**config.mk**
```make
export PLATFORM = asap7
export DESIGN_NAME = wb_port_arbiter
export DESIGN_NICKNAME = d
export VERILOG_FILES = /design/src/rtl/wb_port_arbiter.sv
export SDC_FILE = /design/constraint.sdc
export NUM_CORES = 1
export LEC_CHECK = 0
export BUFFER_PORTS_ARGS = -buffer_cell BUFx2_ASAP7_75t_R
export CAP_MARGIN = 40
export CORE_UTILIZATION = 33
export CORNER = WC
export CTS_CLUSTER_SIZE = 14
export DETAILED_ROUTE_END_ITERATION = 6
export HOLD_SLACK_MARGIN = 6.0
export SLEW_MARGIN = 5
export SYNTH_ARGS = -nofsm -noshare
export SYNTH_HDL_FRONTEND = slang
export SYNTH_SLANG_ARGS = --single-unit
```
**constraint.sdc**
```tcl
# times in ps, capacitances in fF
create_clock -name clk -period 570 [get_ports clk]
set_input_delay 28.5 -clock clk [delete_from_list [all_inputs] [get_ports clk]]
set_output_delay 28.5 -clock clk [all_outputs]
set_load 0.5 [all_outputs]
```
**src/rtl/wb_port_arbiter.sv**
```systemverilog
// Register-file write-port arbiter: pipeline WB has priority, MDU results queue in a FIFO and drain into idle cycles.
// Optional build macro WB_ARB_BYPASS_EN: an MDU result skips the FIFO when the FIFO is empty and WB is idle.
//
// state | meaning
// RUN   | normal operation; FIFO drains into idle WB cycles
// STALL | FIFO starved for STARVE_MAX cycles; pipe_stall asserted
module wb_port_arbiter #(
  parameter int DEPTH      = 4,
  parameter int STARVE_MAX = 8
) (
  input  logic        clk,
  input  logic        clrn,
  input  logic        pipe_wreg,
  input  logic [4:0]  pipe_rn,
  input  logic [31:0] pipe_wdi,
  input  logic        mdu_valid,
  input  logic [4:0]  mdu_rn,
  input  logic [31:0] mdu_data,
  output logic        mdu_ready,
  output logic        pipe_stall,
  input  logic [4:0]  q_rn,
  output logic        q_busy,
  output logic        rf_we,
  output logic [4:0]  rf_wn,
  output logic [31:0] rf_d
);

  localparam int AW = $clog2(DEPTH);
  localparam int CW = $clog2(STARVE_MAX + 1);
  localparam logic [0:0] ST_RUN   = 1'b0;
  localparam logic [0:0] ST_STALL = 1'b1;

  logic [4:0]    fifo_rn_q   [DEPTH];
  logic [4:0]    fifo_rn_d   [DEPTH];
  logic [31:0]   fifo_data_q [DEPTH];
  logic [31:0]   fifo_data_d [DEPTH];
  logic [AW-1:0] wr_ptr_q, wr_ptr_d;
  logic [AW-1:0] rd_ptr_q, rd_ptr_d;
  logic [AW:0]   count_q, count_d;
  logic [CW-1:0] starve_q, starve_d;
  logic [0:0]    state_q, state_d;
  logic          rf_we_q, rf_we_d;
  logic [4:0]    rf_wn_q, rf_wn_d;
  logic [31:0]   rf_d_q, rf_d_d;
  logic          rf_mdu_q, rf_mdu_d;

  logic pipe_sel, fifo_empty, fifo_full, pop, push, bypass, starved;
  logic [AW-1:0] idx;

  always_comb begin
    pipe_sel   = pipe_wreg && (pipe_rn != 5'd0);
    fifo_empty = (count_q == '0);
    fifo_full  = (count_q == (AW+1)'(DEPTH));
    pop        = !pipe_sel && !fifo_empty;
`ifdef WB_ARB_BYPASS_EN
    bypass     = fifo_empty && !pipe_sel && mdu_valid && (mdu_rn != 5'd0);
`else
    bypass     = 1'b0;
`endif
    // rn=0 results still complete the handshake, they just never enter the FIFO
    push       = mdu_valid && !fifo_full && (mdu_rn != 5'd0) && !bypass;
    starved    = !fifo_empty && pipe_sel;
  end

  always_comb begin
    fifo_rn_d   = fifo_rn_q;
    fifo_data_d = fifo_data_q;
    wr_ptr_d    = wr_ptr_q;
    rd_ptr_d    = rd_ptr_q;
    count_d     = count_q;
    if (push) begin
      fifo_rn_d[wr_ptr_q]   = mdu_rn;
      fifo_data_d[wr_ptr_q] = mdu_data;
      wr_ptr_d              = wr_ptr_q + AW'(1);
    end
    if (pop) rd_ptr_d = rd_ptr_q + AW'(1);
    case ({push, pop})
      2'b10:   count_d = count_q + (AW+1)'(1);
      2'b01:   count_d = count_q - (AW+1)'(1);
      default: count_d = count_q;
    endcase
  end

  always_comb begin
    rf_we_d  = 1'b0;
    rf_wn_d  = rf_wn_q;
    rf_d_d   = rf_d_q;
    rf_mdu_d = 1'b0;
    if (pipe_sel) begin
      rf_we_d = 1'b1;
      rf_wn_d = pipe_rn;
      rf_d_d  = pipe_wdi;
    end else if (pop) begin
      rf_we_d  = 1'b1;
      rf_wn_d  = fifo_rn_q[rd_ptr_q];
      rf_d_d   = fifo_data_q[rd_ptr_q];
      rf_mdu_d = 1'b1;
    end else if (bypass) begin
      rf_we_d  = 1'b1;
      rf_wn_d  = mdu_rn;
      rf_d_d   = mdu_data;
      rf_mdu_d = 1'b1;
    end
  end

  always_comb begin
    starve_d = starve_q;
    if (pop || fifo_empty) starve_d = '0;
    else if (starved && (starve_q != CW'(STARVE_MAX))) starve_d = starve_q + CW'(1);

    state_d = state_q;
    case (state_q)
      ST_RUN:   if (starved && (starve_q == CW'(STARVE_MAX - 1))) state_d = ST_STALL;
      ST_STALL: if (pop || fifo_empty) state_d = ST_RUN;
      default:  state_d = ST_RUN;
    endcase
  end

  // Busy if queued, or currently being written by an MDU-sourced write
  always_comb begin
    q_busy = 1'b0;
    idx    = rd_ptr_q;
    if (q_rn != 5'd0) begin
      if (rf_we_q && rf_mdu_q && (rf_wn_q == q_rn)) q_busy = 1'b1;
      for (int k = 0; k < DEPTH; k++) begin
        idx = rd_ptr_q + AW'(k);
        if (((AW+1)'(k) < count_q) && (fifo_rn_q[idx] == q_rn)) q_busy = 1'b1;
      end
    end
  end

  always_ff @(posedge clk or negedge clrn) begin
    if (!clrn) begin
      for (int i = 0; i < DEPTH; i++) begin
        fifo_rn_q[i]   <= '0;
        fifo_data_q[i] <= '0;
      end
      wr_ptr_q <= '0;
      rd_ptr_q <= '0;
      count_q  <= '0;
      starve_q <= '0;
      state_q  <= ST_RUN;
      rf_we_q  <= 1'b0;
      rf_wn_q  <= '0;
      rf_d_q   <= '0;
      rf_mdu_q <= 1'b0;
    end else begin
      fifo_rn_q   <= fifo_rn_d;
      fifo_data_q <= fifo_data_d;
      wr_ptr_q    <= wr_ptr_d;
      rd_ptr_q    <= rd_ptr_d;
      count_q     <= count_d;
      starve_q    <= starve_d;
      state_q     <= state_d;
      rf_we_q     <= rf_we_d;
      rf_wn_q     <= rf_wn_d;
      rf_d_q      <= rf_d_d;
      rf_mdu_q    <= rf_mdu_d;
    end
  end

  assign mdu_ready  = (count_q != (AW+1)'(DEPTH));
  assign pipe_stall = (state_q == ST_STALL);
  assign rf_we      = rf_we_q;
  assign rf_wn      = rf_wn_q;
  assign rf_d       = rf_d_q;

endmodule
```
**asap7_excerpts/config.mk**
```make
# Some lines of asap7/config.mk
# A value set with ?= is a default, which the design's own settings replace.
export DONT_USE_CELLS          = *x1p*_ASAP7* *xp*_ASAP7*
export DONT_USE_CELLS          += SDF* ICG*
export MIN_ROUTING_LAYER       ?= M2
export MIN_CLK_ROUTING_LAYER   ?= M4
export MAX_ROUTING_LAYER       ?= M7
```
**asap7_excerpts/tech.lef**
```lef
# Some lines of asap7/lef/asap7_tech_1x_201209.lef
LAYER M1
  TYPE ROUTING ;
  DIRECTION VERTICAL ;
  PITCH 0.036 ;
  WIDTH 0.018 ;
END M1
LAYER M2
  TYPE ROUTING ;
  DIRECTION HORIZONTAL ;
  WIDTH 0.018 ;
  PITCH 0.045 0.036 ;
END M2
LAYER M3
  TYPE ROUTING ;
  DIRECTION VERTICAL ;
  PITCH 0.036 ;
  WIDTH 0.018 ;
END M3
LAYER M4
  TYPE ROUTING ;
  DIRECTION HORIZONTAL ;
  PITCH 0.048 ;
  WIDTH 0.024 ;
END M4
LAYER M5
  TYPE ROUTING ;
  DIRECTION VERTICAL ;
  PITCH 0.048 ;
  WIDTH 0.024 ;
END M5
LAYER M6
  TYPE ROUTING ;
  DIRECTION HORIZONTAL ;
  PITCH 0.064 ;
  WIDTH 0.032 ;
END M6
LAYER M7
  TYPE ROUTING ;
  DIRECTION VERTICAL ;
  PITCH 0.064 ;
  WIDTH 0.032 ;
  TYPE ROUTING ;
  DIRECTION VERTICAL ;
END M7
# Some lines of asap7/lef/asap7sc7p5t_28_R_1x_220121a.lef
SITE asap7sc7p5t
  CLASS CORE ;
  SIZE 0.054 BY 0.270 ;
END asap7sc7p5t
```
**asap7_excerpts/setRC.tcl**
```tcl
# Some lines of asap7/setRC.tcl
# kohm/um and fF/um, for estimates until the routed wires are extracted.
set_layer_rc -layer M2 -resistance 4.62311E-02 -capacitance 1.84542E-01
set_layer_rc -layer M3 -resistance 3.63251E-02 -capacitance 1.53955E-01
set_layer_rc -layer M4 -resistance 2.03083E-02 -capacitance 1.89434E-01
set_layer_rc -layer M5 -resistance 1.93005E-02 -capacitance 1.71593E-01
set_layer_rc -layer M6 -resistance 1.18619E-02 -capacitance 1.76146E-01
set_layer_rc -layer M7 -resistance 1.25311E-02 -capacitance 1.47030E-01
set_wire_rc -signal -resistance 3.23151E-02 -capacitance 1.73323E-01
set_wire_rc -clock -resistance 5.13971E-02 -capacitance 1.44549E-01
```
**asap7_excerpts/cells.lib**
```liberty
/* Parts of the Liberty data used for synthesis and timing (excerpt, values as in the source).
   Cells: for some kinds of gate, the type with the most total area after synthesis (run 1). Some
   cells of the worst setup path after synthesis (run 1) are included. Delay tables are given for
   some arcs of that path, cut to the rows and columns near its slews and loads. Units and nominal
   conditions, the same in each file, are given once. Everything else is left out. */
/* asap7/lib/NLDM/asap7sc7p5t_AO_RVT_SS_nldm_211120.lib.gz */
library (asap7sc7p5t_AO_RVT_SS_nldm_211120) {
  delay_model : table_lookup;
  capacitive_load_unit (1,ff);
  leakage_power_unit : "1pW";
  time_unit : "1ps";
  voltage_unit : "1V";
  nom_temperature : 100;
  nom_voltage : 0.63;
  operating_conditions (PVT_0P63V_100C) {
    process : 1;
    temperature : 100;
    voltage : 0.63;
  }
  lu_table_template (delay_template_7x7_x1) {
    variable_1 : input_net_transition;
    variable_2 : total_output_net_capacitance;
  }
  cell (AO21x1_ASAP7_75t_R) {
    area : 0.08748;
    leakage_power () {
      value : 1595.57;
    }
    pin (Y) {
      direction : output;
      function : "(A1 * A2) + (B)";
      max_capacitance : 46.08;
    }
    pin (A1) {
      direction : input;
      capacitance : 0.514506;
      rise_capacitance : 0.514506;
      fall_capacitance : 0.50706;
    }
    pin (A2) {
      direction : input;
      capacitance : 0.528252;
      rise_capacitance : 0.528014;
      fall_capacitance : 0.528252;
    }
    pin (B) {
      direction : input;
      capacitance : 0.529141;
      rise_capacitance : 0.525341;
      fall_capacitance : 0.529141;
    }
  }
  cell (AO21x2_ASAP7_75t_R) {
    area : 0.10206;
    pin (Y) {
      direction : output;
      function : "(A1 * A2) + (B)";
      max_capacitance : 92.16;
      timing () {
        related_pin : "A2";
        timing_sense : positive_unate;
        timing_type : combinational;
        cell_rise (delay_template_7x7_x1) {
          index_1 ("20, 40");
          index_2 ("1.44, 2.88");
          values ( \
            "34.1196, 39.844", \
            "40.4318, 46.1308" \
          );
        }
      }
    }
    pin (A1) {
      direction : input;
      capacitance : 0.514953;
      rise_capacitance : 0.514953;
      fall_capacitance : 0.508024;
    }
    pin (A2) {
      direction : input;
      capacitance : 0.529686;
      rise_capacitance : 0.529686;
      fall_capacitance : 0.529582;
    }
    pin (B) {
      direction : input;
      capacitance : 0.530288;
      rise_capacitance : 0.526534;
      fall_capacitance : 0.530288;
    }
  }
}
/* asap7/lib/NLDM/asap7sc7p5t_INVBUF_RVT_SS_nldm_220122.lib.gz */
library (asap7sc7p5t_INVBUF_RVT_SS_nldm_211120) {
  lu_table_template (delay_template_7x7_x1) {
    variable_1 : input_net_transition;
    variable_2 : total_output_net_capacitance;
  }
  cell (BUFx6f_ASAP7_75t_R) {
    area : 0.1458;
    pin (Y) {
      direction : output;
      function : "A";
      max_capacitance : 184.32;
      timing () {
        related_pin : "A";
        timing_sense : positive_unate;
        timing_type : combinational;
        cell_rise (delay_template_7x7_x1) {
          index_1 ("10, 20, 40, 80");
          index_2 ("5.76, 11.52");
          values ( \
            "26.2877, 32.9521", \
            "29.8465, 36.5101", \
            "36.4116, 43.1712", \
            "45.89, 52.7456" \
          );
        }
      }
    }
    pin (A) {
      direction : input;
      capacitance : 1.11924;
      rise_capacitance : 1.11924;
      fall_capacitance : 1.11802;
    }
  }
}
/* asap7/lib/NLDM/asap7sc7p5t_OA_RVT_SS_nldm_211120.lib.gz */
library (asap7sc7p5t_OA_RVT_SS_nldm_211120) {
  cell (OA211x2_ASAP7_75t_R) {
    area : 0.11664;
    leakage_power () {
      value : 2244.72;
    }
    pin (Y) {
      direction : output;
      function : "(A1 * B * C) + (A2 * B * C)";
      max_capacitance : 92.16;
    }
    pin (A1) {
      direction : input;
      capacitance : 0.452518;
      rise_capacitance : 0.450054;
      fall_capacitance : 0.452518;
    }
    pin (A2) {
      direction : input;
      capacitance : 0.481403;
      rise_capacitance : 0.481403;
      fall_capacitance : 0.480953;
    }
    pin (B) {
      direction : input;
      capacitance : 0.364942;
      rise_capacitance : 0.364942;
      fall_capacitance : 0.359935;
    }
    pin (C) {
      direction : input;
      capacitance : 0.375156;
      rise_capacitance : 0.375156;
      fall_capacitance : 0.368269;
    }
  }
}
/* asap7/lib/NLDM/asap7sc7p5t_SEQ_RVT_SS_nldm_220123.lib */
library (asap7sc7p5t_SEQ_RVT_SS_nldm_220123) {
  lu_table_template (delay_template_7x7) {
    variable_1 : input_net_transition;
    variable_2 : total_output_net_capacitance;
  }
  cell (DFFASRHQNx1_ASAP7_75t_R) {
    area : 0.37908;
    leakage_power () {
      value : 4004.39;
    }
    pin (QN) {
      direction : output;
      function : "IQN";
      max_capacitance : 46.08;
      timing () {
        related_pin : "CLK";
        timing_sense : non_unate;
        timing_type : rising_edge;
        cell_fall (delay_template_7x7) {
          index_1 ("5, 10");
          index_2 ("1.44, 2.88, 5.76");
          values ( \
            "89.6984, 103.894, 124.444", \
            "91.5516, 105.75, 126.286" \
          );
        }
      }
    }
    pin (CLK) {
      direction : input;
      capacitance : 0.433982;
      rise_capacitance : 0.433982;
      fall_capacitance : 0.433396;
    }
    pin (D) {
      direction : input;
      capacitance : 0.527811;
      rise_capacitance : 0.527811;
      fall_capacitance : 0.521693;
    }
    pin (RESETN) {
      direction : input;
      capacitance : 0.704025;
      rise_capacitance : 0.704025;
      fall_capacitance : 0.701066;
    }
    pin (SETN) {
      direction : input;
      capacitance : 1.02641;
      rise_capacitance : 1.02641;
      fall_capacitance : 1.0259;
    }
    ff (IQN,IQNN) {
      clear : "!SETN";
      clocked_on : "CLK";
      next_state : "!D";
      preset : "!RESETN";
    }
  }
}
/* asap7/lib/NLDM/asap7sc7p5t_SIMPLE_RVT_SS_nldm_211120.lib.gz */
library (asap7sc7p5t_SIMPLE_RVT_SS_nldm_211120) {
  lu_table_template (delay_template_7x7_x1) {
    variable_1 : input_net_transition;
    variable_2 : total_output_net_capacitance;
  }
  cell (AND3x1_ASAP7_75t_R) {
    area : 0.08748;
    pin (Y) {
      direction : output;
      function : "(A * B * C)";
      max_capacitance : 46.08;
      timing () {
        related_pin : "B";
        timing_sense : positive_unate;
        timing_type : combinational;
        cell_rise (delay_template_7x7_x1) {
          index_1 ("5, 10, 20");
          index_2 ("0.72, 1.44");
          values ( \
            "33.6569, 39.564", \
            "34.9345, 40.8306", \
            "37.3614, 43.2361" \
          );
        }
      }
    }
    pin (A) {
      direction : input;
      capacitance : 0.548668;
      rise_capacitance : 0.547046;
      fall_capacitance : 0.548668;
    }
    pin (B) {
      direction : input;
      capacitance : 0.511133;
      rise_capacitance : 0.511133;
      fall_capacitance : 0.501984;
    }
    pin (C) {
      direction : input;
      capacitance : 0.510343;
      rise_capacitance : 0.510343;
      fall_capacitance : 0.499426;
    }
  }
  cell (NAND2x1_ASAP7_75t_R) {
    area : 0.08748;
    leakage_power () {
      value : 1019.9;
    }
    pin (Y) {
      direction : output;
      function : "(!A) + (!B)";
      max_capacitance : 46.08;
    }
    pin (A) {
      direction : input;
      capacitance : 0.924899;
      rise_capacitance : 0.924899;
      fall_capacitance : 0.89242;
    }
    pin (B) {
      direction : input;
      capacitance : 0.924444;
      rise_capacitance : 0.924352;
      fall_capacitance : 0.924444;
    }
  }
  cell (NOR2x1_ASAP7_75t_R) {
    area : 0.08748;
    leakage_power () {
      value : 1352.53;
    }
    pin (Y) {
      direction : output;
      function : "(!A * !B)";
      max_capacitance : 46.08;
    }
    pin (A) {
      direction : input;
      capacitance : 0.940205;
      rise_capacitance : 0.913092;
      fall_capacitance : 0.940205;
    }
    pin (B) {
      direction : input;
      capacitance : 0.955654;
      rise_capacitance : 0.955654;
      fall_capacitance : 0.953931;
    }
  }
}
```
# After elaboration in Yosys (flattened, before gate mapping)
# Cells that the tools add are included.
word_totals:
  ff_bits: 199
  in_bits: 83
  word_cells: 116
classes:
  add_sub_neg: 7
  magnitude_cmp: 10
  n_eq_ne: 11
  muxes: 40
  bitwise_logic: 6
  reduce_logical: 25
op_table:
  columns: ["operator", "count"]
  rows:
  - ["32-bit 2-to-1 mux", 5]
  - ["128-bit bitwise mux", 1]
  - ["32-bit binary-select mux with 2-bit select", 1]
  - ["32-bit demux with 2-bit select", 1]
  - ["5-bit 2-to-1 mux", 11]
  - ["5-bit binary-select mux with 2-bit select", 4]
  - ["5-bit equality test", 5]
  - ["20-bit bitwise mux", 1]
  - ["3-bit greater-or-equal comparator, second input constant", 5]
  - ["2-bit NOT with 3-bit output", 5]
  - ["5-bit nonzero test", 3]
  - ["1-bit logical AND", 14]
  - ["1-bit 2-to-1 mux", 11]
  - ["5-bit demux with 2-bit select", 1]
  - ["4-bit 2-to-1 mux", 2]
  - ["1-bit by 3-bit < comparator with 1-bit output, first input constant", 2]
  - ["2-bit by 3-bit < comparator with 1-bit output, first input constant", 2]
  - ["3-bit one-hot mux with 2 select lines", 1]
  - ["2-bit nonzero test", 3]
  - ["2-bit by 1-bit adder with 2-bit output, second input constant", 2]
  - ["2-bit adder, second input constant", 2]
  - ["4-bit by 1-bit adder with 4-bit output, second input constant", 1]
  - ["4-bit by 3-bit equality test with 1-bit output, second input constant", 1]
  - ["4-bit inequality test, second input constant", 1]
  - ["12 further kinds", 14]

# Logic depth before layout (Yosys ltp)
# Gate-level depths: netlist (run 1).
logic_depth:
  depth_word: 11
  depth_mapped: 10
  depth_no_buf: 7

# Worst setup path after synthesis (run 1)
# No wires, ideal clock.
synth_path:
  path_type: "register -> register"
  start: "register count_q[0]"
  end: "register fifo_data_q[10] in the netlist's numbering"
  t_arrival_ps: 447.2
  path_slack_ps: 88.9
  stages_incl_launch_ff: 10
  cell_sequence: "DFFASRHQNx1 NAND2x2 OR2x6 BUFx12f AND3x1 BUFx6f AND3x2 BUFx12f BUFx3 AO21x2"
synth_via:
  elab_chain_len: 4
synth_lines:
  columns: ["item", "line", "source"]
  rows:
  - ["start: declaration", "39", "logic [AW:0] count_q, count_d;"]
  - ["start signal: assignment", "152", "count_q <= count_d;"]
  - ["3-bit equality test", "53", "fifo_full = (count_q == (AW+1)'(DEPTH));"]
  - ["1-bit zero test", "61", "push = mdu_valid && !fifo_full && (mdu_rn != 5'd0) && !bypass;"]
  - ["1-bit logical AND (2 in series)", "61", null]
  - ["end signal: assignment", "149", "fifo_data_q <= fifo_data_d;"]
  - ["end: declaration", "35", "logic [31:0] fifo_data_q [DEPTH];"]
# Every way passes these cells.
# A chain may end at the register's enable or synchronous reset.

# Worst setup path after layout (run 1)
layout_path:
  start: "register rd_ptr_q[0]"
  end: "output q_busy"
layout_via:
  elab_chain_len: 11
  word_cells_on_any_way: 32
  classes_between: "3 x add/sub; 4 x eq/ne; 17 x mux; 4 x bitwise; 4 x reduce/logical"
layout_lines:
  columns: ["item", "line", "source"]
  rows:
  - ["start: declaration", "38", "logic [AW-1:0] rd_ptr_q, rd_ptr_d;"]
  - ["start signal: assignment", "151", "rd_ptr_q <= rd_ptr_d;"]
  - ["2-bit by 1-bit adder with 2-bit output or 2-bit NOT with 3-bit output (tied branches)", "126, 127", null]
  - ["2-bit NOT with 3-bit output (implied by the code) or 5-bit binary-select mux with 2-bit select (tied branches)", "127", "if (((AW+1)'(k) < count_q) && (fifo_rn_q[idx] == q_rn)) q_busy = 1'b1;"]
  - ["5-bit binary-select mux with 2-bit select or 5-bit 2-to-1 mux (tied branches)", "127", null]
  - ["5-bit 2-to-1 mux (implied by the code)", "127", null]
  - ["5-bit 2-to-1 mux (implied by the code) or 5-bit equality test (tied branches)", "127", null]
  - ["5-bit equality test or 1-bit logical AND (tied branches)", "127", null]
  - ["1-bit logical AND or 1-bit 2-to-1 mux (tied branches)", "127", null]
  - ["1-bit 2-to-1 mux (2 in series)", "127", null]
  - ["1-bit 2-to-1 mux *", "127", null]
  - ["1-bit 2-to-1 mux *", "123", "if (q_rn != 5'd0) begin"]
  - ["end: declaration", "22", "output logic q_busy,"]
# Every way passes the cells marked *; elsewhere a longest branch is shown, timed or not. The select of a mux whose other input is x is not followed.

# Use of the excerpt's cells after synthesis (run 1)
synth_cells_by_type:
  columns: ["lib_cell", "count", "area_um2"]
  rows:
  - ["DFFASRHQNx1", 199, 75.437]
  - ["OA211x2", 119, 13.880]
  - ["NOR2x1", 150, 13.122]
  - ["AO21x1", 113, 9.885]
  - ["AO21x2", 88, 8.981]
  - ["NAND2x1", 82, 7.173]
  - ["BUFx6f", 6, 0.875]
  - ["AND3x1", 5, 0.437]
  - ["types not in the excerpt (32)", 343, 31.318]
  - ["total", 1105, 161.109]

# Slew, load and delay along the worst setup path after synthesis (run 1)
# No wires, ideal clock.
synth_path_start:
  path_type: "register -> register"
  launch_clock_arrival_ps: 0.0
synth_path_arcs:
  columns: ["lib_cell", "pins", "edges", "input_slew_ps", "fanout", "load_cap_fF", "cell_delay_ps", "t_out_ps"]
  rows:
  - ["DFFASRHQNx1", "CLK -> QN", "rise -> fall", 0.0, 7, 5.27, 119.1, 119.1]
  - ["NAND2x2", "A -> Y", "fall -> rise", 82.5, 3, 1.85, 38.8, 157.9]
  - ["OR2x6", "B -> Y", "rise -> rise", 41.8, 1, 2.18, 40.4, 198.3]
  - ["BUFx12f", "A -> Y", "rise -> rise", 16.7, 2, 1.01, 22.0, 220.3]
  - ["AND3x1", "B -> Y", "rise -> rise", 8.2, 1, 1.12, 37.8, 258.0]
  - ["BUFx6f", "A -> Y", "rise -> rise", 25.6, 9, 5.89, 31.8, 289.9]
  - ["AND3x2", "C -> Y", "rise -> rise", 20.4, 2, 2.76, 51.0, 340.8]
  - ["BUFx12f", "A -> Y", "rise -> rise", 32.2, 10, 12.47, 34.9, 375.8]
  - ["BUFx3", "A -> Y", "rise -> rise", 22.6, 10, 5.30, 37.4, 413.1]
  - ["AO21x2", "A2 -> Y", "rise -> rise", 31.3, 1, 0.53, 34.1, 447.2]
synth_path_end:
  t_arrival_ps: 447.2
  required_ps: 536.1
  path_slack_ps: 88.9

==> summary.txt, run 1 <==
Run status
  • Outcome: finished with violations
  • Failing checks: negative setup slack

Layout
  • Fin util: 42.3%
  • N_diodes: 0
  • Filler instances: 2,399
  • Post-Layout Cell Count: 1,830
  • Total Nets Final: 1,739
  • Final instance area: 204 µm²
  • Area delta synth->final: 26.5%
  • Share of layout cells above drive strength 1: 43.6%

Setup path
  • Type of origin of the critical path: flop
  • R2R cell count: 9
  • Worst EP required: 542 ps
  • Data arrival, critical path: 618 ps
  • Worst R2R End: rf_d[24]
  • Crit path kind: reg -> out
  • Worst r2r src: rd_ptr_q[1]
  • Crit-path max FO: 35
  • Critical Path Sink Type: output pin
  • Reg2Reg Setup Slack: 21 ps

Synth
  • Register bit total from synthesis: 199
  • Largest family of logic cells by synthesized area: compound AO/OA/AOI/OAI gates
  • Synthesis Warnings: 1
  • Area share of fa/ha/maj cells after synthesis: 0%
  • Sequential cell area fraction in the yosys report: 46.8%
  • Syn Inst Count: 1,105
  • Fraction of synthesized cell area in xor and xnor cells: 3.09%
  • Simple-Gate Fraction of Synth Area: 17.4%
  • Post-synth cell types: 40
  • Syn Area/Cell: 0.146 µm²
  • Complex-gate fraction of the synthesized area: 22.9%
  • Post-Syn Area: 161 µm²

Die
  • Height of the die: 24.1 µm
  • Std cell rows: 81
  • Core Footprint: 482 µm²
  • Boundary Pins: 124
  • Die area: 581 µm²
  • Initial core utilization: 33.4%
  • Die W: 24.1 µm

STA
  • Fin. max-slew vios: 0
  • Normalized max-slew margin: 12.2%
  • Tmin final: 646 ps
  • Achievable Freq: 1550 MHz
  • Hold slack final: 2.01 ps
  • Fin. Hold Viols: 0
  • Clock Skew: 10.9 ps
  • RSZ-0062 raised after global routing: true
  • Setup WS post-layout: -76.1 ps
  • Worst-margin pin slew: 281 ps
  • Fin crit share: 113%
  • Setup violations, final: 1

Detailed routing
  • Total Routed Length: 3720 µm
  • DRT Pass-1 Iters: 4
  • Antenna Nets Post-Route: 0
  • Wire per inst: 2.03 µm
  • DR iter-0 viols: 275
  • Vias/cell: 6.49
  • Vias: 11,900
  • Post-route DRC: 0

CTS
  • Clock sink count: 199
  • Worst-path clk slew: 21 ps
  • H-Tree Level Count: 4
  • Inserted Clock Buffers: 17
  • CTS Root Buffer Type: BUFx8
  • Clock Path Buffers: 2
  • CTS tree: done
  • Clk Latency, worst-skew pair: 119 ps

Global routing
  • GRT Overall Usage: 7.89%
  • GRT Residual Overflow: 0
  • Pin count of the biggest net entering global routing: 87
  • Vias in the first global route: 11,100
  • Global-route wire length before repair: 5840 µm

Power and ir drop
  • Leak: 1900 nW
  • Sequential Power Share: 32.3%
  • VDD IR max: 4.88 mV
  • Gate power share: 52.4%
  • Cell Pwr Density: 10,300 mW/mm²
  • Sw Pwr: 0.708 mW
  • Int Power: 1.39 mW
  • Sw frac: 33.7%
  • Clock power share: 15.3%
  • Power, Total: 2.10 mW

Min path
  • Worst hold path class: in -> async

Placed design
  • Gpl congestion: 0.542
  • Hpwl dp: 2330 µm
  • Placement Cell Area: 177 µm²
  • Port Buffers: 123
  • Placed cells: 1,533

Flow run
  • MaxCap Viol Count: 0
[what timing repair did]
item,in CTS,in global routing
setup buffers,7,0
endpoints found under the setup margin,1,1
endpoints found under the hold margin,261,0
hold buffers,258,0
gates cloned,1,0
pin swaps,2,1
[Yosys cell counts (all sizes together)]
| cell type | instances | share of area [%] |
|---|---|---|
| AO21 | 201 | 12 |
| DFFASRHQN | 199 | 47 |
| NOR2 | 150 | 8.1 |
| INV | 123 | 3.3 |
| OA211 | 119 | 8.6 |
| BUF | 86 | 6.4 |
| NAND2 | 83 | 4.5 |
| OR3 | 40 | 2.2 |
| XNOR2 | 25 | 2.5 |
| AND2 | 15 | 0.81 |
| AND3 | 9 | 0.52 |
| OA21 | 8 | 0.51 |
| AOI21 | 7 | 0.51 |
| XOR2 | 6 | 0.60 |
| OAI21 | 5 | 0.36 |
| AOI211 | 4 | 0.43 |
| OR2 | 4 | 0.27 |
| AND4 | 3 | 0.19 |
| OR4 | 3 | 0.19 |
| OR5 | 3 | 0.22 |
| AND5 | 2 | 0.14 |
| AO211 | 1 | 0.14 |
| AO222 | 1 | 0.11 |
| AOI221 | 1 | 0.13 |
| AOI22 | 1 | 0.090 |
| NAND3 | 1 | 0.10 |
| NOR3 | 1 | 0.10 |
| OA31 | 1 | 0.14 |
| OA33 | 1 | 0.090 |
| OAI22 | 1 | 0.090 |
| TIEHI | 1 | 0.027 |
[layout make-up]
cell class / instances / area (µm²) / area share [%]
Clock buffer: 23 / 6.31 / 3.10
Clock inverter: 8 / 0.758 / 0.372
Inverter: 123 / 5.44 / 2.67
Multi-Input combinational cell: 696 / 70.0 / 34.3
Sequential cell: 199 / 75.4 / 37.0
Tap cell: 162 / 4.72 / 2.32
Tie cell: 199 / 8.70 / 4.27
Timing Repair Buffer: 420 / 32.5 / 15.9
[cells by family (layout without fill, tap and decap cells)]
family | count (synthesis) | after routing
compound gates | 351 | 351
simple gates | 314 | 314
buf+inv | 209 | 574
flops | 199 | 199
xor+xnor | 31 | 31
other cells | 1 | 199
[through the flow]
step	setup WS [ps]	TNS, ps
2_1_floorplan	88.9	0
3_3_place_gp	45.0	0
3_5_place_dp	40.9	0
4_1_cts	-78.2	-78.2
5_1_grt	-96.6	-96.6
6_report	-76.1	-76.1
[worst max-delay path, cell delays in order, from the launching register on]
cell,delay (ps)
DFFASRHQNx1,110
BUFx10,59
OA211x2,69
AO21x1,42
XNOR2x2,46
AND5x1,60
AO211x2,38
OA31x2,39
BUFx3,25
[routing by layer]
metal	vias to the layer above	wire length [µm]	GRT usage, %	share of wire (%)
M3	528	1780	15.3	48
M4	80	270	1.98	7.3
M2	6689	1550	19.1	42
M5	0	110	2.38	3.0
M1	4582	-	-	-
M7	-	0	0	0
M6	0	0	0	0
[power by group through the flow]
| stage | registers [mW] | logic, mW | clock network (mW) |
|---|---|---|---|
| after floorplan | 0.673 | 0.904 | 0 |
| after global placement | 0.685 | 0.992 | 0 |
| after detailed placement | 0.685 | 1.00 | 0 |
| after CTS | 0.681 | 1.11 | 0.328 |
| after global routing | 0.692 | 1.16 | 0.337 |
| final | 0.680 | 1.10 | 0.321 |
[sequential cells by signal, summed over array words and instances (netlist names)]
| signal | cells |
|---|---|
| starve_q | 4 |
| fifo_rn_q | 20 |
| count_q | 3 |
| pipe_stall | 1 |
| rf_wn | 5 |
| wr_ptr_q | 2 |
| fifo_data_q | 128 |
| rd_ptr_q | 2 |
| rf_mdu_q | 1 |
| rf_d | 32 |
| rf_we | 1 |
[layout by cell type, fill, tap and decap left out, drive strengths merged]
cell type	instances
OR3	40
AND5	2
BUF	443
AND2	15
AOI211	4
DFFASRHQN	199
OR4	3
NOR2	150
NAND2	83
OAI21	5
NAND3	1
OA211	119
XNOR2	25
OA33	1
AND3	9
OR5	3
AO211	1
AOI221	1
INV	131
NOR3	1
OAI22	1
OR2	4
TIEHI	199
XOR2	6
AOI21	7
OA31	1
OA21	8
AO21	201
AO222	1
AND4	3
AOI22	1
[worst max path at each step]
stage / start / depth (start not counted) / end / slack [ps]
finish: rd_ptr_q[0] / 8 / q_busy / -76
global route: rd_ptr_q[1] / 9 / q_busy / -97
CTS: rd_ptr_q[1] / 9 / q_busy / -78
detailed placement: rd_ptr_q[1] / 9 / q_busy / 41
global placement: rd_ptr_q[1] / 9 / q_busy / 45
floorplan: count_q[0] / 9 / fifo_data_q[10] / 89
(Power assumes the default switching activity.)
==> run 2: changes to the inputs <==
--- a/config.mk
+++ b/config.mk
@@ -5,12 +5,12 @@
 export SDC_FILE = /design/constraint.sdc
 export NUM_CORES = 1
 export LEC_CHECK = 0
-export BUFFER_PORTS_ARGS = -buffer_cell BUFx2_ASAP7_75t_R
 export CAP_MARGIN = 40
 export CORE_UTILIZATION = 33
 export CORNER = WC
 export CTS_CLUSTER_SIZE = 14
 export DETAILED_ROUTE_END_ITERATION = 6
+export DONT_BUFFER_PORTS = 1
 export HOLD_SLACK_MARGIN = 6.0
 export SLEW_MARGIN = 5
 export SYNTH_ARGS = -nofsm -noshare
==> run 2 against run 1 <==
Effect of this change:
- the flow still finishes with violations (negative setup slack)
- non-clock buffer count down 2
- clock skew grew 0.84 ps
- maximum frequency rose by 6.6%
- sequential cell count is the same
- wire length is 0.51% lower
- clock-buffer cell count decreased by 3
- hold slack improved by 12 ps
- die area did not move
- utilization is 0.24 points higher
- register-to-register slack improved by 6 ps
- cell count about the same
- global-route usage shrank 0.18 points
- critical endpoint unchanged
- largest cell class unchanged
- highest routed layer unchanged
==> summary.txt, run 2 (synthesis gave the netlist of run 1 again) <==
Placed design
  • Placement Cell Area: 168 µm² (-5.2%)
  • Hpwl dp: 2270 µm (-2.4%)
  • Placed cells: 1,413 (-7.8%)
  • Port Buffers: 0 (-100%)
  • Gpl congestion: 0.539 (-0.63%)
  • Place WS: 12.0 ps (-28.9 ps)

STA
  • Setup violations, final: 1 (unchanged)
  • Fin Setup TNS: -35.8 ps (+40.3 ps)
  • Setup WS post-layout: -35.8 ps (+40.3 ps)
  • Normalized max-slew margin: 25.5% (+13 points)
  • Hold slack final: 14.2 ps (+12.2 ps)
  • Achievable Freq: 1650 MHz (+6.6%)
  • Fin. max-slew vios: 0 (unchanged)
  • Fin. Hold Viols: 0 (unchanged)
  • Worst-margin pin slew: 238 ps (-42.8 ps)
  • RSZ-0062 raised after global routing: true
  • Tmin final: 606 ps (-40.3 ps)
  • Fin crit share: 106% (-7.1 points)
  • Clock Skew: 11.7 ps (+0.840 ps)

Die
  • Die W: 24.1 µm (unchanged)
  • Die area: 581 µm² (unchanged)
  • Std cell rows: 81 (unchanged)
  • Boundary Pins: 124 (unchanged)
  • Height of the die: 24.1 µm (unchanged)
  • Initial core utilization: 33.4% (unchanged)
  • Core Footprint: 482 µm² (unchanged)

Layout
  • Fin util: 42.5% (+0.24 points)
  • Post-Layout Cell Count: 1,829 (-0.055%)
  • Max reg flops: 128 (unchanged)
  • N_diodes: 0 (unchanged)
  • Filler instances: 2,372 (-1.1%)
  • Share of layout cells above drive strength 1: 43.6% (about the same)
  • Commonest non-fill, non-tap cell in the layout: BUFx2
  • Most flop-heavy register: fifo_data_q
  • Area of the multi-input gates: 70.1 µm² (+0.23%)
  • Commonest cells after routing, fill and taps aside: 388 x BUFx2, 199 x DFFASRHQNx1, 199 x TIEHIx1, 150 x NOR2x1, 121 x INVx1
  • Reg area: 75.4 µm² (unchanged)
  • Area delta synth->final: 27.2%
  • Total Nets Final: 1,737 (-0.12%)
  • Final instance area: 205 µm² (+0.56%)

Setup path
  • Data arrival, critical path: 577 ps (-40 ps)
  • Critical Path Sink Type: output pin
  • Reg2Reg Setup Slack: 27 ps (+6 ps)
  • Crit path kind: reg -> out
  • Worst EP required: 542 ps (about the same)
  • Crit-path max FO: 10 (-71%)
  • Type of origin of the critical path: flop
  • R2R cell count: 8 (-1)

Detailed routing
  • Total Routed Length: 3700 µm (-0.51%)
  • Vias: 11,900 (-0.12%)
  • DRT Pass-1 Iters: 4 (unchanged)
  • Antenna Nets Post-Route: 0 (unchanged)
  • Vias/cell: 6.49 (about the same)
  • Wire per inst: 2.02 µm (-0.46%)
  • DR iter-0 viols: 284 (+3.3%)
  • Post-route DRC: 0 (unchanged)

Run status
  • Outcome: finished with violations
  • Failing checks: negative setup slack

Global routing
  • GRT Overall Usage: 7.71% (-0.18 points)
  • Grt peak-use layer: M2
  • GRT Residual Overflow: 0 (unchanged)
  • M3 global-route usage: 14.6% (-0.69 points)
  • M4 Use GR: 2.60% (+0.62 points)
  • M2 Resource Use GR: 18.6% (-0.51 points)
  • Vias in the first global route: 10,600 (-4.2%)
  • Pin count of the biggest net entering global routing: 200 (+130%)
  • Global-route wire length before repair: 5660 µm (-2.9%)

CTS
  • CTS Root Buffer Type: BUFx8
  • CTS tree: done
  • Inserted Clock Buffers: 17 (unchanged)
  • H-Tree Level Count: 4 (unchanged)
  • Worst-path clk slew: 22 ps (about the same)
  • Clock Path Buffers: 2 (unchanged)
  • Clk Latency, worst-skew pair: 120 ps (about the same)
  • Clock sink count: 199 (unchanged)

Power and ir drop
  • Power, Total: 2.11 mW (about the same)
  • Cell Pwr Density: 10,300 mW/mm² (-0.50%)
  • Leak: 1910 nW (+0.42%)
  • VDD IR max: 5.19 mV (+6.4%)

Min path
  • Hold depth: 4
  • Worst hold path class: in -> reg

Flow run
  • MaxCap Viol Count: 0 (unchanged)
run 2: changes by cell type in the layout (fill, tap and decap cells not counted), moves of 2 or more:
cell and change:
BUFx5 -3, BUFx8 -4, BUFx3 +11, BUFx6f -4
BUFx2 -7, INVx3 +2, BUFx24 +3, CKINVDCx5p33 +3
INVx8 +2, INVx4 -3
run 2: final cells by class:
type / count / area share [%]
multi-input combinational: 696 / 34.2
sequential: 199 / 36.8
tie: 199 / 4.25
tap: 162 / 2.31
clock buffer: 20 / 2.87
clock inverter: 12 / 0.925
timing repair buffer: 418 / 16.0
inverter: 123 / 2.65
run 2: path summary, 6_finish.rpt:
path,startpoint,end
setup / recovery,rd_ptr_q[1],q_busy
hold reg to reg,pipe_stall,pipe_stall
max in group asynchronous,clrn,fifo_data_q[42]
hold / removal,mdu_data[18],fifo_data_q[50]
min in group asynchronous,clrn,fifo_data_q[125]
setup reg to reg,count_q[2],rf_wn[4]
run 2: worst max-delay path, stage by stage (launching register included):
cell,delay [ps]
DFFASRHQNx1,92
BUFx6f,42
BUFx3,39
NAND2x1,25
OA211x2,54
OA21x2,35
OA211x2,36
AND5x1,58
AO211x2,38
OA31x2,40
run 2: power breakdown:
part | internal, mW | switching [mW]
registers | 0.557 | 0.122
clock network | 0.184 | 0.142
logic | 0.644 | 0.453
run 2: repair_timing:
| item | CTS | global route |
|---|---|---|
| endpoints found under the setup margin | 1 | 2 |
| setup buffers | 2 | 0 |
| endpoints found under the hold margin | 393 | 107 |
| hold buffers | 290 | 89 |
run 2: routing by layer:
metal / up-vias / wire, µm
M2: 6614 / 1530
M5: 0 / 89
M7: - / 0
M4: 78 / 326
M6: 0 / 0
M3: 594 / 1750
M1: 4579 / -
==> run 3: changes to the inputs <==
--- a/config.mk
+++ b/config.mk
@@ -12,6 +12,7 @@
 export DETAILED_ROUTE_END_ITERATION = 6
 export DONT_BUFFER_PORTS = 1
 export HOLD_SLACK_MARGIN = 6.0
+export PLACE_DENSITY = 0.59
 export SLEW_MARGIN = 5
 export SYNTH_ARGS = -nofsm -noshare
 export SYNTH_HDL_FRONTEND = slang
==> run 3 against run 2 <==
Effect of this change:
- the run still ends with negative setup slack unresolved
- clock skew shrank 2.6 ps
- hold slack lost 5.6 ps
- clock-buffer cell count grew 5
- sequential power is essentially flat
- via count grew 2.2%
- highest routed layer unchanged
==> summary.txt, run 3 (synthesis gave the netlist of run 1 again) <==
Layout
  • Commonest non-fill, non-tap cell in the layout: BUFx2
  • Fin util: 42.4% (-0.091 points)
  • Most flop-heavy register: fifo_data_q
  • Commonest cells after routing, fill and taps aside: 396 x BUFx2, 199 x DFFASRHQNx1, 199 x TIEHIx1, 150 x NOR2x1, 122 x INVx1
  • Final instance area: 204 µm² (-0.21%)
  • Share of layout cells above drive strength 1: 43.7% (+0.083 points)
  • Area delta synth->final: 26.9%
  • Total Nets Final: 1,744 (+0.40%)
  • Max reg flops: 128 (unchanged)
  • N_diodes: 0 (unchanged)

Setup path
  • Type of origin of the critical path: flop
  • Critical Path Sink Type: output pin
  • Data arrival, critical path: 573 ps (-5 ps)
  • R2R cell count: 9 (+1)
  • Slowest-stage cell, CP: DFFASRHQNx1
  • Crit-path max FO: 8 (-2)
  • Crit path kind: reg -> out
  • CP cell instances: BUFx6f -> BUFx12f -> NAND2x1 -> OA211x2 -> AO21x1 -> XNOR2x2 -> AND5x1 -> AO211x2 -> OA31x2
  • Max incr delay on CP: 86 ps (-6 ps)
  • Worst EP required: 542 ps (about the same)

Placed design
  • Place WS: 65.0 ps (+53.0 ps)
  • Port Buffers: 0 (unchanged)
  • Gpl congestion: 0.542 (+0.54%)
  • Placement Cell Area: 167 µm² (-0.10%)
  • Hpwl dp: 2270 µm (about the same)

Power and ir drop
  • Power, Total: 2.12 mW (+0.54%)
  • Clock power share: 14.8% (-0.7 points)
  • VDD IR max: 5.49 mV (+5.7%)
  • Gate power share: 53.1% (+0.9 points)
  • Int Power: 1.40 mW (+0.89%)
  • Leak: 1910 nW (+0.21%)
  • Cell Pwr Density: 10,300 mW/mm² (+0.75%)
  • Sw frac: 33.8% (-0.23 points)
  • Sw Pwr: 0.716 mW (-0.15%)
  • Sequential Power Share: 32.1% (-0.2 points)

Detailed routing
  • Wire per inst: 2.12 µm (+4.8%)
  • Total Routed Length: 3890 µm (+5.2%)
  • DR iter-0 viols: 283 (-0.35%)
  • DRT Pass-1 Iters: 4 (unchanged)
  • Vias: 12,100 (+2.2%)
  • Post-route DRC: 0 (unchanged)
  • Antenna Nets Post-Route: 0 (unchanged)
  • Vias/cell: 6.61 (+1.9%)

STA
  • Tmin final: 601 ps (-4.52 ps)
  • Hold slack final: 8.62 ps (-5.56 ps)
  • Fin. Hold Viols: 0 (unchanged)
  • Clock Skew: 9.15 ps (-2.57 ps)
  • RSZ-0062 raised after global routing: true
  • Setup WS post-layout: -31.3 ps (+4.52 ps)
  • Achievable Freq: 1660 MHz (+0.75%)
  • Fin. max-slew vios: 0 (unchanged)
  • Setup violations, final: 1 (unchanged)
  • Fin crit share: 105% (-0.79 points)
  • Normalized max-slew margin: 26.8% (+1.3 points)
  • Worst-margin pin slew: 234 ps (-4.19 ps)

Run status
  • Failing checks: negative setup slack
  • Outcome: finished with violations

CTS
  • Worst-path clk slew: 21 ps (about the same)
  • CTS tree: done
  • Inserted Clock Buffers: 17 (unchanged)
  • Clk Latency, worst-skew pair: 119 ps (about the same)
  • CTS Root Buffer Type: BUFx8
  • Clock sink count: 199 (unchanged)
  • H-Tree Level Count: 4 (unchanged)
  • Clock Path Buffers: 2 (unchanged)

Flow run
  • MaxCap Viol Count: 0 (unchanged)

Die
  • Std cell rows: 81 (unchanged)
  • Height of the die: 24.1 µm (unchanged)
  • Die W: 24.1 µm (unchanged)
  • Die area: 581 µm² (unchanged)
  • Core Footprint: 482 µm² (unchanged)
  • Boundary Pins: 124 (unchanged)
  • Initial core utilization: 33.4% (unchanged)

Min path
  • Worst hold path class: in -> reg
  • Hold depth: 3 (-1)

Global routing
  • Vias in the first global route: 11,000 (+3.5%)
  • GRT Overall Usage: 8.05% (+0.35 points)
  • Global-route wire length before repair: 5870 µm (+3.7%)
  • Pin count of the biggest net entering global routing: 200 (unchanged)
  • GRT Residual Overflow: 0 (unchanged)
run 3: cell types whose count changed in the layout (fill, tap and decap cells not counted), moves of 3 or more:
cell          change
BUFx2             +8
BUFx3             -5
INVx4             +4
BUFx4             +3
CKINVDCx5p33      -3
INVx5             -3
run 3: final timing paths:
kind / end / startpoint / slack, ps
setup reg to reg: rf_d[31] / rd_ptr_q[0] / 25
max in group asynchronous: pipe_stall / clrn / 447
min in group asynchronous: wr_ptr_q[1] / clrn / 29
hold reg to reg: pipe_stall / pipe_stall / 105
hold / removal: rf_mdu_q / pipe_rn[3] / 9
setup / recovery: q_busy / rd_ptr_q[1] / -31
run 3: cell type report:
| cell class | count | area, µm² |
|---|---|---|
| flip-flops and latches | 199 | 75.4 |
| repair inverters | 1 | 0.0437 |
| inverters | 123 | 5.44 |
| multi-input cells | 696 | 70.0 |
| tie cells | 199 | 8.70 |
| clock buffers | 25 | 6.25 |
| repair buffers | 424 | 33.4 |
| clock inverters | 6 | 0.496 |
| fillers | 2383 | 277 |
| well taps | 162 | 4.72 |
run 3: worst max-delay path, delay by kind of cell, from the launching register on:
| kind | cells | cell delay (ps) |
|---|---|---|
| and+or+nand+nor | 2 | 78 |
| buffers and inverters | 2 | 70 |
| DFF | 1 | 86 |
| AOI/OAI and AO/OA | 4 | 174 |
| xor gates and xnor gates | 1 | 45 |
run 3: what timing repair did:
action	CTS	global route
setup buffers	11	0
hold buffers	294	81
endpoints found under the hold margin	390	99
endpoints found under the setup margin	1	1
pin swaps	2	0
cloned	7	0
run 3: power by group through the flow:
stage	Clock (mW)	Combinational [mW]	Sequential (mW)
final	0.313	1.12	0.680
after global routing	0.328	1.18	0.690
after CTS	0.318	1.10	0.680
after detailed placement	0	0.947	0.686
after global placement	0	0.940	0.686
after floorplan	0	0.904	0.673
run 3: stage by stage:
step / setup TNS [ps] / std cells
2_1_floorplan: 0 / 1303
3_3_place_gp: 0 / 1409
3_5_place_dp: 0 / 1409
4_1_cts: -35.9 / 1752
6_report: -31.3 / 1835
5_1_grt: -51.0 / 1835
run 3: metal layers:
metal	wire, µm	GRT usage [%]	up-vias	share of wire, %
M1	-	-	4592	-
M2	1610	19.3	6840	41
M3	1850	15.6	615	48
M4	331	2.51	81	8.5
M5	103	2.18	0	2.6
M6	0	0	0	0
M7	0	0	-	0
